==> src/rtl/hv_pwm_rtn_sched.sv <==
// HV PWM return-channel scheduler: latches per-source symbol requests, grants by fixed priority,
// and drives a valid/done handshake to the symbol encoder with a guard gap and a done timeout.
// state | meaning
// IDLE  | waiting for enable and a pending request
// SEND  | symbol presented to the encoder, waiting for done or timeout
// GAP   | forced idle guard gap after a symbol ends
module hv_pwm_rtn_sched #(
    parameter  int REQ_NUM = 4,
    parameter  int SYM_W   = 2,
    parameter  int GAP_CYC = 8,
    parameter  int TMO_CYC = 1023,
    localparam int SRC_W   = (REQ_NUM > 1) ? $clog2(REQ_NUM) : 1,
    localparam int TMO_W   = $clog2(TMO_CYC + 1),
    localparam int GAP_W   = $clog2(GAP_CYC + 1)
) (
    input  logic                     i_clk,
    input  logic                     i_rst_n,
    input  logic                     i_en,
    input  logic [REQ_NUM-1:0]       i_req,
    input  logic [REQ_NUM*SYM_W-1:0] i_req_sym,
    output logic [REQ_NUM-1:0]       o_req_ack,
    output logic                     o_sym_vld,
    output logic [SYM_W-1:0]         o_sym,
    output logic [SRC_W-1:0]         o_sym_src,
    input  logic                     i_sym_done,
    output logic                     o_busy,
    output logic                     o_tmo_err,
    input  logic                     i_err_clr,
    output logic [7:0]               o_ovwr_cnt
);

    typedef enum logic [1:0] {
        ST_IDLE = 2'd0,
        ST_SEND = 2'd1,
        ST_GAP  = 2'd2
    } state_t;

    state_t                        state;
    logic [REQ_NUM-1:0]            pend;
    logic [REQ_NUM-1:0][SYM_W-1:0] psym;
    logic [TMO_W-1:0]              tmo_cnt;
    logic [GAP_W-1:0]              gap_cnt;

    logic [SRC_W-1:0]   grant_idx;
    logic               grant;
    logic               done_hit;
    logic               tmo_hit;
    logic [REQ_NUM-1:0] pend_nxt;
    logic [8:0]         ovwr_add;
    logic [9:0]         ovwr_sum;
    logic [7:0]         ovwr_nxt;
    logic               busy_nxt;

    always_comb begin
        grant_idx = '0;
        for (int k = REQ_NUM - 1; k >= 0; k--) begin
            if (pend[k]) grant_idx = SRC_W'(k);
        end
        grant    = (state == ST_IDLE) && i_en && (|pend);
        done_hit = (state == ST_SEND) && i_sym_done;
        tmo_hit  = (state == ST_SEND) && !i_sym_done && (tmo_cnt == TMO_W'(TMO_CYC - 1));

        // The granted entry is cleared first, so a same-cycle request re-arms it without counting as an overwrite.
        pend_nxt = pend;
        ovwr_add = '0;
        for (int k = 0; k < REQ_NUM; k++) begin
            if (grant && (grant_idx == SRC_W'(k))) pend_nxt[k] = 1'b0;
            if (i_req[k]) begin
                if (pend_nxt[k]) ovwr_add = ovwr_add + 9'd1;
                pend_nxt[k] = 1'b1;
            end
        end
        ovwr_sum = {2'b00, o_ovwr_cnt} + {1'b0, ovwr_add};
        ovwr_nxt = (ovwr_sum > 10'd255) ? 8'hFF : ovwr_sum[7:0];

        busy_nxt = 1'b0;
        case (state)
            ST_IDLE: busy_nxt = grant;
            ST_SEND: busy_nxt = 1'b1;
            ST_GAP:  busy_nxt = (gap_cnt != GAP_W'(GAP_CYC - 1));
            default: busy_nxt = 1'b0;
        endcase
        busy_nxt = busy_nxt | (|pend_nxt);
    end

    always_ff @(posedge i_clk or negedge i_rst_n) begin
        if (!i_rst_n) begin
            state      <= ST_IDLE;
            pend       <= '0;
            psym       <= '0;
            tmo_cnt    <= '0;
            gap_cnt    <= '0;
            o_req_ack  <= '0;
            o_sym_vld  <= 1'b0;
            o_sym      <= '0;
            o_sym_src  <= '0;
            o_busy     <= 1'b0;
            o_tmo_err  <= 1'b0;
            o_ovwr_cnt <= '0;
        end else begin
            pend       <= pend_nxt;
            o_ovwr_cnt <= ovwr_nxt;
            o_busy     <= busy_nxt;
            o_req_ack  <= '0;
            for (int k = 0; k < REQ_NUM; k++) begin
                if (i_req[k]) psym[k] <= i_req_sym[k*SYM_W +: SYM_W];
            end

            if (tmo_hit)        o_tmo_err <= 1'b1;
            else if (i_err_clr) o_tmo_err <= 1'b0;

            case (state)
                ST_IDLE: begin
                    if (grant) begin
                        o_sym     <= psym[grant_idx];
                        o_sym_src <= grant_idx;
                        o_sym_vld <= 1'b1;
                        tmo_cnt   <= '0;
                        state     <= ST_SEND;
                    end
                end
                ST_SEND: begin
                    if (done_hit) begin
                        o_sym_vld            <= 1'b0;
                        o_req_ack[o_sym_src] <= 1'b1;
                        gap_cnt              <= '0;
                        state                <= ST_GAP;
                    end else if (tmo_hit) begin
                        o_sym_vld <= 1'b0;
                        gap_cnt   <= '0;
                        state     <= ST_GAP;
                    end else begin
                        tmo_cnt <= tmo_cnt + TMO_W'(1);
                    end
                end
                ST_GAP: begin
                    if (gap_cnt == GAP_W'(GAP_CYC - 1)) state <= ST_IDLE;
                    else                                 gap_cnt <= gap_cnt + GAP_W'(1);
                end
                default: begin
                    o_sym_vld <= 1'b0;
                    state     <= ST_IDLE;
                end
            endcase
        end
    end

endmodule

==> config.mk <==
export PLATFORM = ihp-sg13g2
export DESIGN_NAME = hv_pwm_rtn_sched
export DESIGN_NICKNAME = d
export VERILOG_FILES = /design/src/rtl/hv_pwm_rtn_sched.sv
export SDC_FILE = /design/constraint.sdc
export NUM_CORES = 1
export LEC_CHECK = 0
export BUFFER_PORTS_ARGS = -buffer_cell sg13g2_buf_2
export CORE_MARGIN = 20
export CORE_UTILIZATION = 60
export CTS_CLUSTER_SIZE = 7
export DETAILED_ROUTE_END_ITERATION = 7
export PLACE_DENSITY = 0.92
export SYNTH_ARGS = -nofsm -noshare
export SYNTH_HDL_FRONTEND = slang
export SYNTH_SLANG_ARGS = --single-unit
==> constraint.sdc <==
create_clock -name i_clk -period 4.5 [get_ports i_clk]
set_input_delay 0.9 -clock i_clk [delete_from_list [all_inputs] [get_ports i_clk]]
set_output_delay 0.9 -clock i_clk [all_outputs]
set_load 0.1 [all_outputs]
After elaboration in Yosys (flattened, before gate mapping):

Index checks and enable logic that the tools add are counted.

* flip-flop bits (word level): 47
* word-level logic and storage cells: 111
* input port bits: 17

* $lt $le $gt $ge: 4
* add/sub/neg operators: 6
* multiplexer cells: 47
* reduce and logical (&&, ||, !) cells: 23
* eq/ne operators: 14
* bitwise operators: 2

Operators with widths (count)
* 9-bit two-way mux: 6
* 10-bit two-way mux: 3
* 9-bit by 1-bit adder with 9-bit output, second input constant: 3
* 4-bit two-way mux: 5
* 10-bit one-hot mux with 2 select lines: 1
* 2-bit two-way mux: 9
* 1-bit two-way mux: 16
* 10-bit by 1-bit adder with 10-bit output, second input constant: 1
* 8-bit by 9-bit adder with 10-bit output: 1
* 10-bit equality test, second input constant: 1
* 10-bit by 8-bit greater-than comparator with 1-bit output, second input constant: 1
* 1-bit logical AND: 10
* 2-bit inequality test, second input constant: 5
* 3-bit AND reduction: 3
* 8-bit two-way mux: 1
* 4-bit one-hot mux with 2 select lines: 1
* 4-bit OR reduction: 2
* 2-bit equality test, second input constant: 3
* 2-bit by 3-bit < comparator with 1-bit output, second input constant: 2
* 1-bit one-hot mux with 3 select lines: 2
* 2-bit one-hot mux with 3 select lines: 1
* 2-bit nonzero test: 3
* 4-bit by 1-bit adder with 4-bit output, second input constant: 1
* 2-bit binary-select mux with 2-bit select: 1
* 12 further kinds: 14

Longest topological paths before layout:

Gate-level depths: netlist (run 1).

* depth after elaboration: 21
* gate-level depth with buffers: 9
* depth with buffers taken out: 7

Worst setup path before layout (run 1):

No wires, ideal clock.

* path type: input to register
* from: in i_req[3]
* to: reg o_ovwr_cnt[3]
* data arrival time: 2.031 ns
* buffers on the path: 1
* data required time: 4.376 ns
* stages on the path: 8
* setup slack: 2.344 ns
* library setup time: 0.124 ns
* path through: and2_1 -> mux2_1 -> a221oi_1 -> xor2_1 -> a22oi_1 -> buf_4 -> nand3b_1 -> mux2_1

* word-level cells in the longest chain between the ends: 4

Ends and longest elaborated chain
* start, declared: RTL line 19 `input logic [REQ_NUM-1:0] i_req,`
* 9-bit two-way mux (*): RTL line 68 `if (i_req[k]) begin`
* 8-bit by 9-bit adder with 10-bit output (*): RTL line 73 `ovwr_sum = {2'b00, o_ovwr_cnt} + {1'b0, ovwr_add};`
* 10-bit by 8-bit greater-than comparator with 1-bit output: RTL line 74 `ovwr_nxt = (ovwr_sum > 10'd255) ? 8'hFF : ovwr_sum[7:0];`
* 8-bit two-way mux (*): RTL line 74
* named net ovwr_nxt[3]: RTL line 51 `logic [7:0] ovwr_nxt;`
* end signal, assigned: RTL line 102 `o_ovwr_cnt <= ovwr_nxt;`
* end, declared: RTL line 29 `output logic [7:0] o_ovwr_cnt`

The timed path passes the listed nets; every way through them passes the cells marked *.
A chain may end at the register's enable or synchronous reset.

Worst setup path in the final report (run 1):

* from: in i_req[3]
* to: reg o_ovwr_cnt[6]

The elaborated chain is that of the path after synthesis.

==> results of run 1 <==
## sequential cells by signal (all words and copies together), names as in the netlist, 4 cells and up
signal      flops
pend            4
tmo_cnt        10
o_req_ack       4
gap_cnt         4
psym            8
o_ovwr_cnt      8
## per-layer routing
metal	part of all wire, %	vias to the layer above	GRT usage [%]
Metal2	53	808	17.6
Metal3	43	61	9.66
Metal1	-	952	-
Metal5	0.028	-	0
Metal4	3.9	2	0.0304
## worst max path at each step
stage | from | to | slack (ns) | depth (start not counted)
after floorplan | i_req[3] | o_ovwr_cnt[3] | 2.34 | 8
after global placement | i_req[3] | o_ovwr_cnt[3] | 2.16 | 8
after detailed placement | i_req[3] | o_ovwr_cnt[6] | 2.09 | 8
after CTS | i_req[3] | o_ovwr_cnt[3] | 2.33 | 8
after global routing | i_req[3] | o_ovwr_cnt[3] | 2.21 | 8
final | i_req[3] | o_ovwr_cnt[6] | 2.32 | 8
## cell families (layout without fill, tap and decap cells)
family,Yosys count,in the layout,share of synthesized area [%]
AND/OR/NAND/NOR,91,91,19.4
buffers and inverters,23,73,3.49
multiplexers,17,17,7.32
AO/OA/AOI/OAI,45,45,11.3
flip-flops,47,47,54.7
XOR/XNOR,11,11,3.79
## power groups by stage
stage / registers, mW / clock network, mW / logic [mW]
floorplan: 0.931 / 0 / 0.193
global placement: 0.749 / 0 / 0.458
detailed placement: 0.755 / 0 / 0.471
CTS: 0.748 / 0.164 / 0.474
global route: 0.758 / 0.177 / 0.503
finish: 0.748 / 0.159 / 0.473
## worst reg2reg max path: cells and delay by family, from the launching register on
kind | cells | stage delay, ns
multiplexers | 2 | 0.36
buffers and inverters | 1 | 0.17
AND/OR/NAND/NOR | 2 | 0.34
flip-flops | 1 | 0.22
XOR/XNOR | 1 | 0.20
AO/OA/AOI/OAI | 2 | 0.34
## cells in the mapped netlist (2+ instances only)
cell | instances | area share, %
buf_2 | 3 | 0.65
and4_1 | 2 | 0.69
dfrbpq_1 | 47 | 55
xnor2_1 | 3 | 1.0
nand3b_1 | 2 | 0.60
a21o_1 | 9 | 2.7
and2_1 | 9 | 1.9
a221oi_1 | 4 | 1.4
nor3_1 | 3 | 0.65
xor2_1 | 8 | 2.8
nand2b_1 | 4 | 0.86
o21ai_1 | 17 | 3.7
nor2_1 | 27 | 4.7
a21oi_1 | 7 | 1.5
inv_1 | 18 | 2.3
or2_1 | 3 | 0.65
nand2_1 | 11 | 1.9
nor2b_1 | 3 | 0.65
nand4_1 | 4 | 1.0
mux2_1 | 17 | 7.3
nand3_1 | 15 | 3.2
a22oi_1 | 8 | 2.1
or4_1 | 2 | 0.69
## area by class of cell
type,count,area (µm²)
multi-input combinational,164,1760
sequential,47,2300
timing repair buffer,45,390
clock buffer,9,131
fill,303,1940
clock inverter,1,5.44
inverter,18,98.0
## metrics by stage
step / hold WS (ns) / setup WS, ns
6_report: 0.299 / 2.32
5_1_grt: 0.321 / 2.21
4_1_cts: 0.299 / 2.33
3_5_place_dp: 0.285 / 2.09
3_3_place_gp: 0.268 / 2.16
2_1_floorplan: 0.267 / 2.34
==> metrics, run 1 <==
run status=completed; TritonCTS clock tree=built; sequential element share of the synthesized area=between 50 and 60%; clock network power share=11.5%; CP Buf/Inv Count=1; pwr dens=~290 nW/µm²; Clock Skews=roughly 0.0038 ns; CP Data Required Time=about 4.6 ns; max-fanout violation count=0; Max IR drop VDD=3.47 mV; normalized max-slew margin=~84%; most common library cell in the layout ignoring fill and taps=dfrbpq_1; first-pass GRT wire length=11.3 mm; via count=between 1500 and 2000; Syn Nets=251; minimum clock period=around 2.2 ns; Clock Tree Root=buf_4; worst r2r path cells=8; element type at the critical path start=primary input; residual DRC count=0; CP top delay family=compound AO/OA/AOI/OAI gates; Hold Path Sink=o_req_ack[2]; total placed instance area=~4600 µm²; DR WL Metal4=about 280 µm; Worst Tran Pin Value=between 0.4 and 0.5 ns; Crit Path Class=primary input to flop; final setup vio count=0; WP data arrival=roughly 2.3 ns; number of port buffers=35; worst hold path type=flop to flop; CTS Buf Count=9; Area Overhead vs Synth=11.3%; die area=between 15000 and 20000 µm²; yosys warns=1; routed wl Metal3=between 3 and 4 mm; P_leak=between 100 and 150 nW; CP endpoint kind=flop; clock tree buffer depth=2; Util after Layout=70.7%; CTS Hold Bufs=0; Core Region=about 6600 µm²; Crit path top cell by count=mux2_1; Final ANT Viol Nets=0; Skew-Pair Late Insertion Delay=roughly 0.23 ns; Tapcell Cnt=0; max-slew violations=0; Detailed Place HPWL=5.45 mm; Initial Util=63.5%; htree depth=3; Synth Register Bits=47; row cnt=21; DP Cell Count=~270; CP max stage cell=a22oi_1; RR Startpoint=pend[1]; initial antenna violation count=0; DRT Metal2 WL=between 3 and 4 mm; Clock Sinks=47; cells along the critical path=buf_2, and2_1, mux2_1, a221oi_1, xor2_1, a22oi_1, nor3_2, mux2_1; share of cells above drive strength 1=around 17%; Hold Startpoint=o_sym_src[0]; Finished Layout Cells=between 200 and 300; DR iter-0 viols=between 80 and 90; final hold vios=0; critical path peak fanout=8; routability cong.=about 0.5; Total Power=around 1.4 mW; Mapped Avg Cell Area=18.0 µm²; RSZ-0062 raised after global routing=no; most frequent cells in the layout=47 x dfrbpq_1, 35 x buf_2, 27 x nor2_1; Gate power share=between 30% and 40%; Achievable Freq=459 MHz; IO Pins=36; total global routing overflow=0; vias in the first global route=~1800; fin crit share=between 40% and 50%; sequential power share=54.2%; Synth Instances=~230; Final Instance Area=~4700 µm²; Synth Flop Type=dfrbpq_1; vias per inst=roughly 6.4; wire per inst=24.8 µm; Hold Crit Depth=1; width of the die=between 100 and 150 µm; Psw=between 0.4 and 0.5 mW; final net count=just over 300; max-cap violations=0; final WL=7.05 mm; P_int=roughly 0.90 mW; synthesized cell area=between 4000 and 5000 µm²; TNS Setup=0 ns; Worst-path clk slew=roughly 0.050 ns; chip height=roughly 120 µm; postcts setup bufs=0; reg2reg end=o_ovwr_cnt[6]; switching share of power=34.6%; R2R Setup Slk=~2.8 ns; post-CTS resize count=0; Largest stage delay, worst path=~0.24 ns; largest net degree at the start of global routing=9; Unique masters post-synth=31; n_diodes=0; Overall Global Routing Usage=between 6 and 7%; 1st-pass router iterations=4
Power figures use the tool's default switching activity.
==> run 2: changes to the inputs <==
CORE_ASPECT_RATIO = 2   (was not set)
CORE_UTILIZATION = 51   (was 60)
PLACE_DENSITY = 0.84   (was 0.92)
clock period = 1.9 ns   (was 4.5 ns; I/O delays follow)
==> run 2 against run 1 <==
  * Via count is 2.6% lower
  * First-iteration DRC count is 3.4% higher
  * Worst setup slack worse by 2.2 ns
  * Non-clock buffer count is 7 higher
  * Critical path depth is 1 lower
  * Highest routed layer is now Metal4
  * Global-route usage is 0.86 points lower
  * Critical endpoint is now o_ovwr_cnt[3]
  * Clock power is 140% higher
  * Register-to-register slack worse by 2.6 ns
  * Sequential share of layout area is 0.53 points lower
  * Combinational power is 140% higher
==> metrics, run 2 (synthesis gave the netlist of run 1 again) <==
run status=completed; vias per inst=roughly 6.1; clock tree buffer depth=2; Total Power=about 3.3 mW; Final ANT Viol Nets=0; final net count=about 310; 1st-pass router iterations=4; element type at the critical path start=flop; total global routing overflow=0; Finished Layout Cells=291; first-pass GRT wire length=10.9 mm; biggest regs=tmo_cnt x10, o_ovwr_cnt x8, psym x8; die area=17600 µm²; postcts setup bufs=0; most common library cell in the layout ignoring fill and taps=dfrbpq_1; Clock Sinks=47; htree depth=3; Max IR drop VDD=between 3 and 4 mV; initial antenna violation count=0; vias in the first global route=roughly 1700; crit path launch=state[1]; residual DRC count=0; width of the die=around 100 µm; Gate power share=about a third; Worst Tran Pin Value=approximately 0.37 ns; n_diodes=0; Hold Startpoint=o_sym_src[0]; Largest Register=tmo_cnt; clock network power share=between 10% and 20%; Area Overhead vs Synth=12.5%; CP endpoint kind=flop; DR WL Metal4=around 330 µm; Final Instance Area=4740 µm²; Core Region=between 7000 and 8000 µm²; Achievable Freq=between 500 and 600 MHz; total placed instance area=4600 µm²; Largest register FFs=10; post-CTS resize count=0; Clock Skews=0.00581 ns; P_int=approximately 2.1 mW; Skew-Pair Late Insertion Delay=0.23 ns; number of port buffers=35; routed wl Metal3=roughly 2.5 mm; DP Cell Count=between 200 and 300; IO Pins=36; worst hold path type=flop to flop; max-fanout violation count=0; Detailed Place HPWL=between 5 and 6 mm; Tapcell Cnt=0; TNS Setup=0 ns; wire per inst=23.9 µm; dpl ws=slightly above 0.06 ns; Overall Global Routing Usage=under 10%; final WL=6.96 mm; row cnt=33; Largest stage delay, worst path=0.34 ns; Worst-path clk slew=approximately 0.040 ns; chip height=around 170 µm; sequential power share=54.3%; R2R Setup Slk=0.17 ns; CP Data Required Time=2.01 ns; share of cells above drive strength 1=16.5%; Hold Crit Depth=1; routability cong.=~0.5; Filler Cells Inserted=around 440; RSZ-0062 raised after global routing=no; RR Startpoint=state[1]; Crit Path Class=flop to flop; max-slew violations=0; pwr dens=a little under 700 nW/µm²; TritonCTS clock tree=built; Hold Path Sink=o_req_ack[2]; normalized max-slew margin=a little under nine tenths; critical path peak fanout=8; CTS Hold Bufs=0; final hold vios=0; worst r2r path cells=7; WP data arrival=between 1.5 and 2 ns; reg2reg end=o_ovwr_cnt[3]; CP max stage cell=a22oi_1; Psw=1.13 mW; max-cap violations=0; fin crit share=91.2%; final setup vio count=0; Clock Tree Root=buf_4; CTS Buf Count=9; largest net degree at the start of global routing=9; via count=approximately 1800; cells along the critical path=nor2_2, a21oi_1, a221oi_1, o21ai_1, a22oi_1, nand3b_1, mux2_1; P_leak=~220 nW; final worst slack=about 0.17 ns; Initial Util=a little over half; most frequent cells in the layout=47 x dfrbpq_1, 35 x buf_2, 27 x nor2_1; switching share of power=34.4%; Top Layer Used=Metal4; CP Buf/Inv Count=0; minimum clock period=1.73 ns; DR iter-0 viols=92; CP top delay family=compound AO/OA/AOI/OAI gates; DRT Metal2 WL=around 4.1 mm
## run 2: cell types whose count changed in the layout (fill, tap and decap cells not counted), sizes merged
cell  before  now
buf       54   61
## run 2: worst max-delay path by stage
stage,endpoint,slack [ns],cells past startpoint
final,o_ovwr_cnt[3],0.17,7
after global routing,o_ovwr_cnt[3],0.04,7
after CTS,o_ovwr_cnt[3],0.18,7
after detailed placement,o_ovwr_cnt[3],0.06,8
after global placement,o_ovwr_cnt[3],0.12,8
after floorplan,o_ovwr_cnt[3],0.26,8
## run 2: worst register-to-register path: stages (launching register included)
cell and delay [ns]:
dfrbpq_1 0.23, nor2_2 0.14, a21oi_1 0.17, a221oi_1 0.24
o21ai_1 0.16, a22oi_1 0.34, nand3b_1 0.17, mux2_1 0.17
## run 2: through the flow
stage	utilization, %	hold slack, ns
floorplan	-	0.267
global placement	57.8	0.270
detailed placement	57.8	0.270
CTS	59.5	0.294
global route	59.5	0.313
finish	59.5	0.292
## run 2: per-layer routing
layer	vias up	global-route usage, %
Metal1	966	-
Metal5	-	0
Metal3	45	7.04
Metal2	764	17.1
Metal4	0	0
## run 2: layout make-up
cell class | count | area [µm²] | share of cell area [%]
Clock buffer | 9 | 131 | 2.76
Clock inverter | 1 | 5.44 | 0.115
Inverter | 18 | 98.0 | 2.07
Multi-Input combinational cell | 164 | 1760 | 37.2
Sequential cell | 47 | 2300 | 48.6
Timing Repair Buffer | 52 | 441 | 9.30
## run 2: power groups by stage
stage | Clock, mW | Combinational (mW) | Sequential, mW
after floorplan | 0 | 0.457 | 2.20
after global placement | 0 | 1.10 | 1.78
after detailed placement | 0 | 1.13 | 1.79
after CTS | 0.385 | 1.13 | 1.77
after global routing | 0.414 | 1.20 | 1.79
final | 0.374 | 1.12 | 1.77
==> run 3: changes to the inputs <==
BUFFER_PORTS_ARGS = not set   (was -buffer_cell sg13g2_buf_2)
CORE_ASPECT_RATIO = not set   (was 2)
CORE_UTILIZATION = 55   (was 51)
DONT_BUFFER_PORTS = 1   (was not set)
==> run 3 against run 2 <==
  * Worst setup slack got worse by 0.035 ns
  * Global-route usage about the same
  * Sequential cell count unchanged
  * Sequential share of layout area increased by 3.7 points
  * Combinational power decreased by 23%
  * First-iteration DRC count decreased by 38%
  * Sequential power increased by 9%
  * Clock skew increased by 0.0024 ns
  * Largest cell class unchanged
  * Largest power group unchanged
==> metrics, run 3 (synthesis gave the netlist of run 1 again) <==
TritonCTS clock tree=built; routability cong.=around 0.5; minimum clock period=1.77 ns; final setup vio count=0; max-cap violations=0; CP Buf/Inv Count=0; sequential power share=~60%; number of port buffers=0; routed wl Metal3=2.94 mm; via count=1625; most common library cell in the layout ignoring fill and taps=dfrbpq_1; most frequent cells in the layout=47 x dfrbpq_1, 27 x nor2_1, 19 x inv_1; WP data arrival=roughly 1.9 ns; vias in the first global route=between 1500 and 2000; die area=16300 µm²; Overall Global Routing Usage=5.67%; final WL=~6.3 mm; Filler Cells Inserted=360; n_diodes=0; CP endpoint kind=flop; final net count=between 200 and 300; critical path peak fanout=8; worst hold path type=primary input to flop; Clock Tree Root=buf_4; clock network power share=a little under an eighth; Gate power share=between 20% and 30%; Psw=1.09 mW; htree depth=3; biggest regs=tmo_cnt x10, o_ovwr_cnt x8, psym x8; DRT Metal2 WL=3.27 mm; clock tree buffer depth=2; Clock Skews=between 0.008 and 0.009 ns; row cnt=22; largest net degree at the start of global routing=48; CP top delay family=simple AND/OR/NAND/NOR gates; 1st-pass router iterations=4; Area Overhead vs Synth=4.48%; Worst Tran Pin Value=0.507 ns; share of cells above drive strength 1=5.14%; CP Data Required Time=2.00 ns; total placed instance area=4260 µm²; Crit Path Class=flop to flop; post-CTS resize count=0; Achievable Freq=between 500 and 600 MHz; postcts setup bufs=0; Util after Layout=roughly three fifths; Tapcell Cnt=0; cells along the critical path=nor2_2, nand3_1, a221oi_1, xor2_1, a22oi_1, nand3b_1, mux2_1; CTS Hold Bufs=0; run status=completed; residual DRC count=0; TNS Setup=0 ns; wire per inst=around 25 µm; normalized max-slew margin=between 70% and 80%; Worst-path clk slew=~0.050 ns; Detailed Place HPWL=a little under 5 mm; first-pass GRT wire length=slightly above 10 mm; Skew-Pair Late Insertion Delay=between 0.2 and 0.25 ns; CP max stage cell=a22oi_1; CTS Buf Count=9; switching share of power=about a third; element type at the critical path start=flop; Multi-input gate area=between 1500 and 2000 µm²; Core Region=around 7200 µm²; Initial Util=roughly 58%; IO Pins=36; Largest register FFs=10; Reg area=~2300 µm²; initial antenna violation count=0; Clock Sinks=47; pwr dens=approximately 720 nW/µm²; total global routing overflow=0; Largest Register=tmo_cnt; chip height=128 µm; P_int=roughly 2.1 mW; max-fanout violation count=0; final hold vios=0; fin crit share=93.1%; Final ANT Viol Nets=0; width of the die=~130 µm; vias per inst=6.42; RSZ-0062 raised after global routing=no; P_leak=between 150 and 200 nW; final worst slack=between 0.1 and 0.15 ns; DR iter-0 viols=57; Max IR drop VDD=4.46 mV; Final Instance Area=4400 µm²; DR WL Metal4=58 µm; dpl ws=around 0.11 ns; Largest stage delay, worst path=0.26 ns; max-slew violations=0
-- run 3: stage by stage --
stage	hold WS (ns)	cells	power, mW
global route	0.219	253	3.31
global placement	0.278	243	2.80
CTS	0.222	253	3.20
finish	0.230	253	3.18
floorplan	0.267	234	2.66
detailed placement	0.282	243	2.82
-- run 3: cell type report --
class                      instances  share of cell area, %
clock buffer                       9                   2.97
clock inverter                     1                  0.124
inverter                          18                   2.23
multi-input combinational        164                   40.0
sequential                        47                   52.3
timing repair buffer              14                   2.31
-- run 3: worst paths after layout --
kind | start | endpoint | slack, ns | cells past startpoint
setup / recovery | state[1] | o_ovwr_cnt[3] | 0.13 | 7
hold / removal | i_sym_done | o_req_ack[0] | 0.23 | 2
setup reg to reg | state[1] | o_ovwr_cnt[3] | 0.13 | 7
hold reg to reg | gap_cnt[3] | gap_cnt[3] | 0.30 | 2
max in group asynchronous | i_rst_n | pend[1] | 1.62 | 0
min in group asynchronous | i_rst_n | o_req_ack[0] | 0.25 | 0
-- run 3: metal layers --
| metal | GRT usage [%] | share of wire [%] | up-vias |
|---|---|---|---|
| Metal2 | 14.0 | 52 | 721 |
| Metal4 | 0 | 0.92 | 0 |
| Metal5 | 0 | 0 | - |
| Metal1 | - | - | 888 |
| Metal3 | 9.28 | 47 | 16 |
-- run 3: power by group through the flow --
stage / clock network [mW] / registers (mW) / logic, mW
floorplan: 0 / 2.20 / 0.457
global placement: 0 / 1.94 / 0.852
detailed placement: 0 / 1.95 / 0.872
CTS: 0.388 / 1.94 / 0.875
global route: 0.424 / 1.96 / 0.933
finish: 0.377 / 1.93 / 0.867
-- run 3: worst register-to-register path: cells and delay by family, from the launching register on --
kind / cells / stage delay (ns)
compound gates: 2 / 0.47
xor+xnor: 1 / 0.24
mux: 1 / 0.15
flops: 1 / 0.23
simple gates: 3 / 0.55
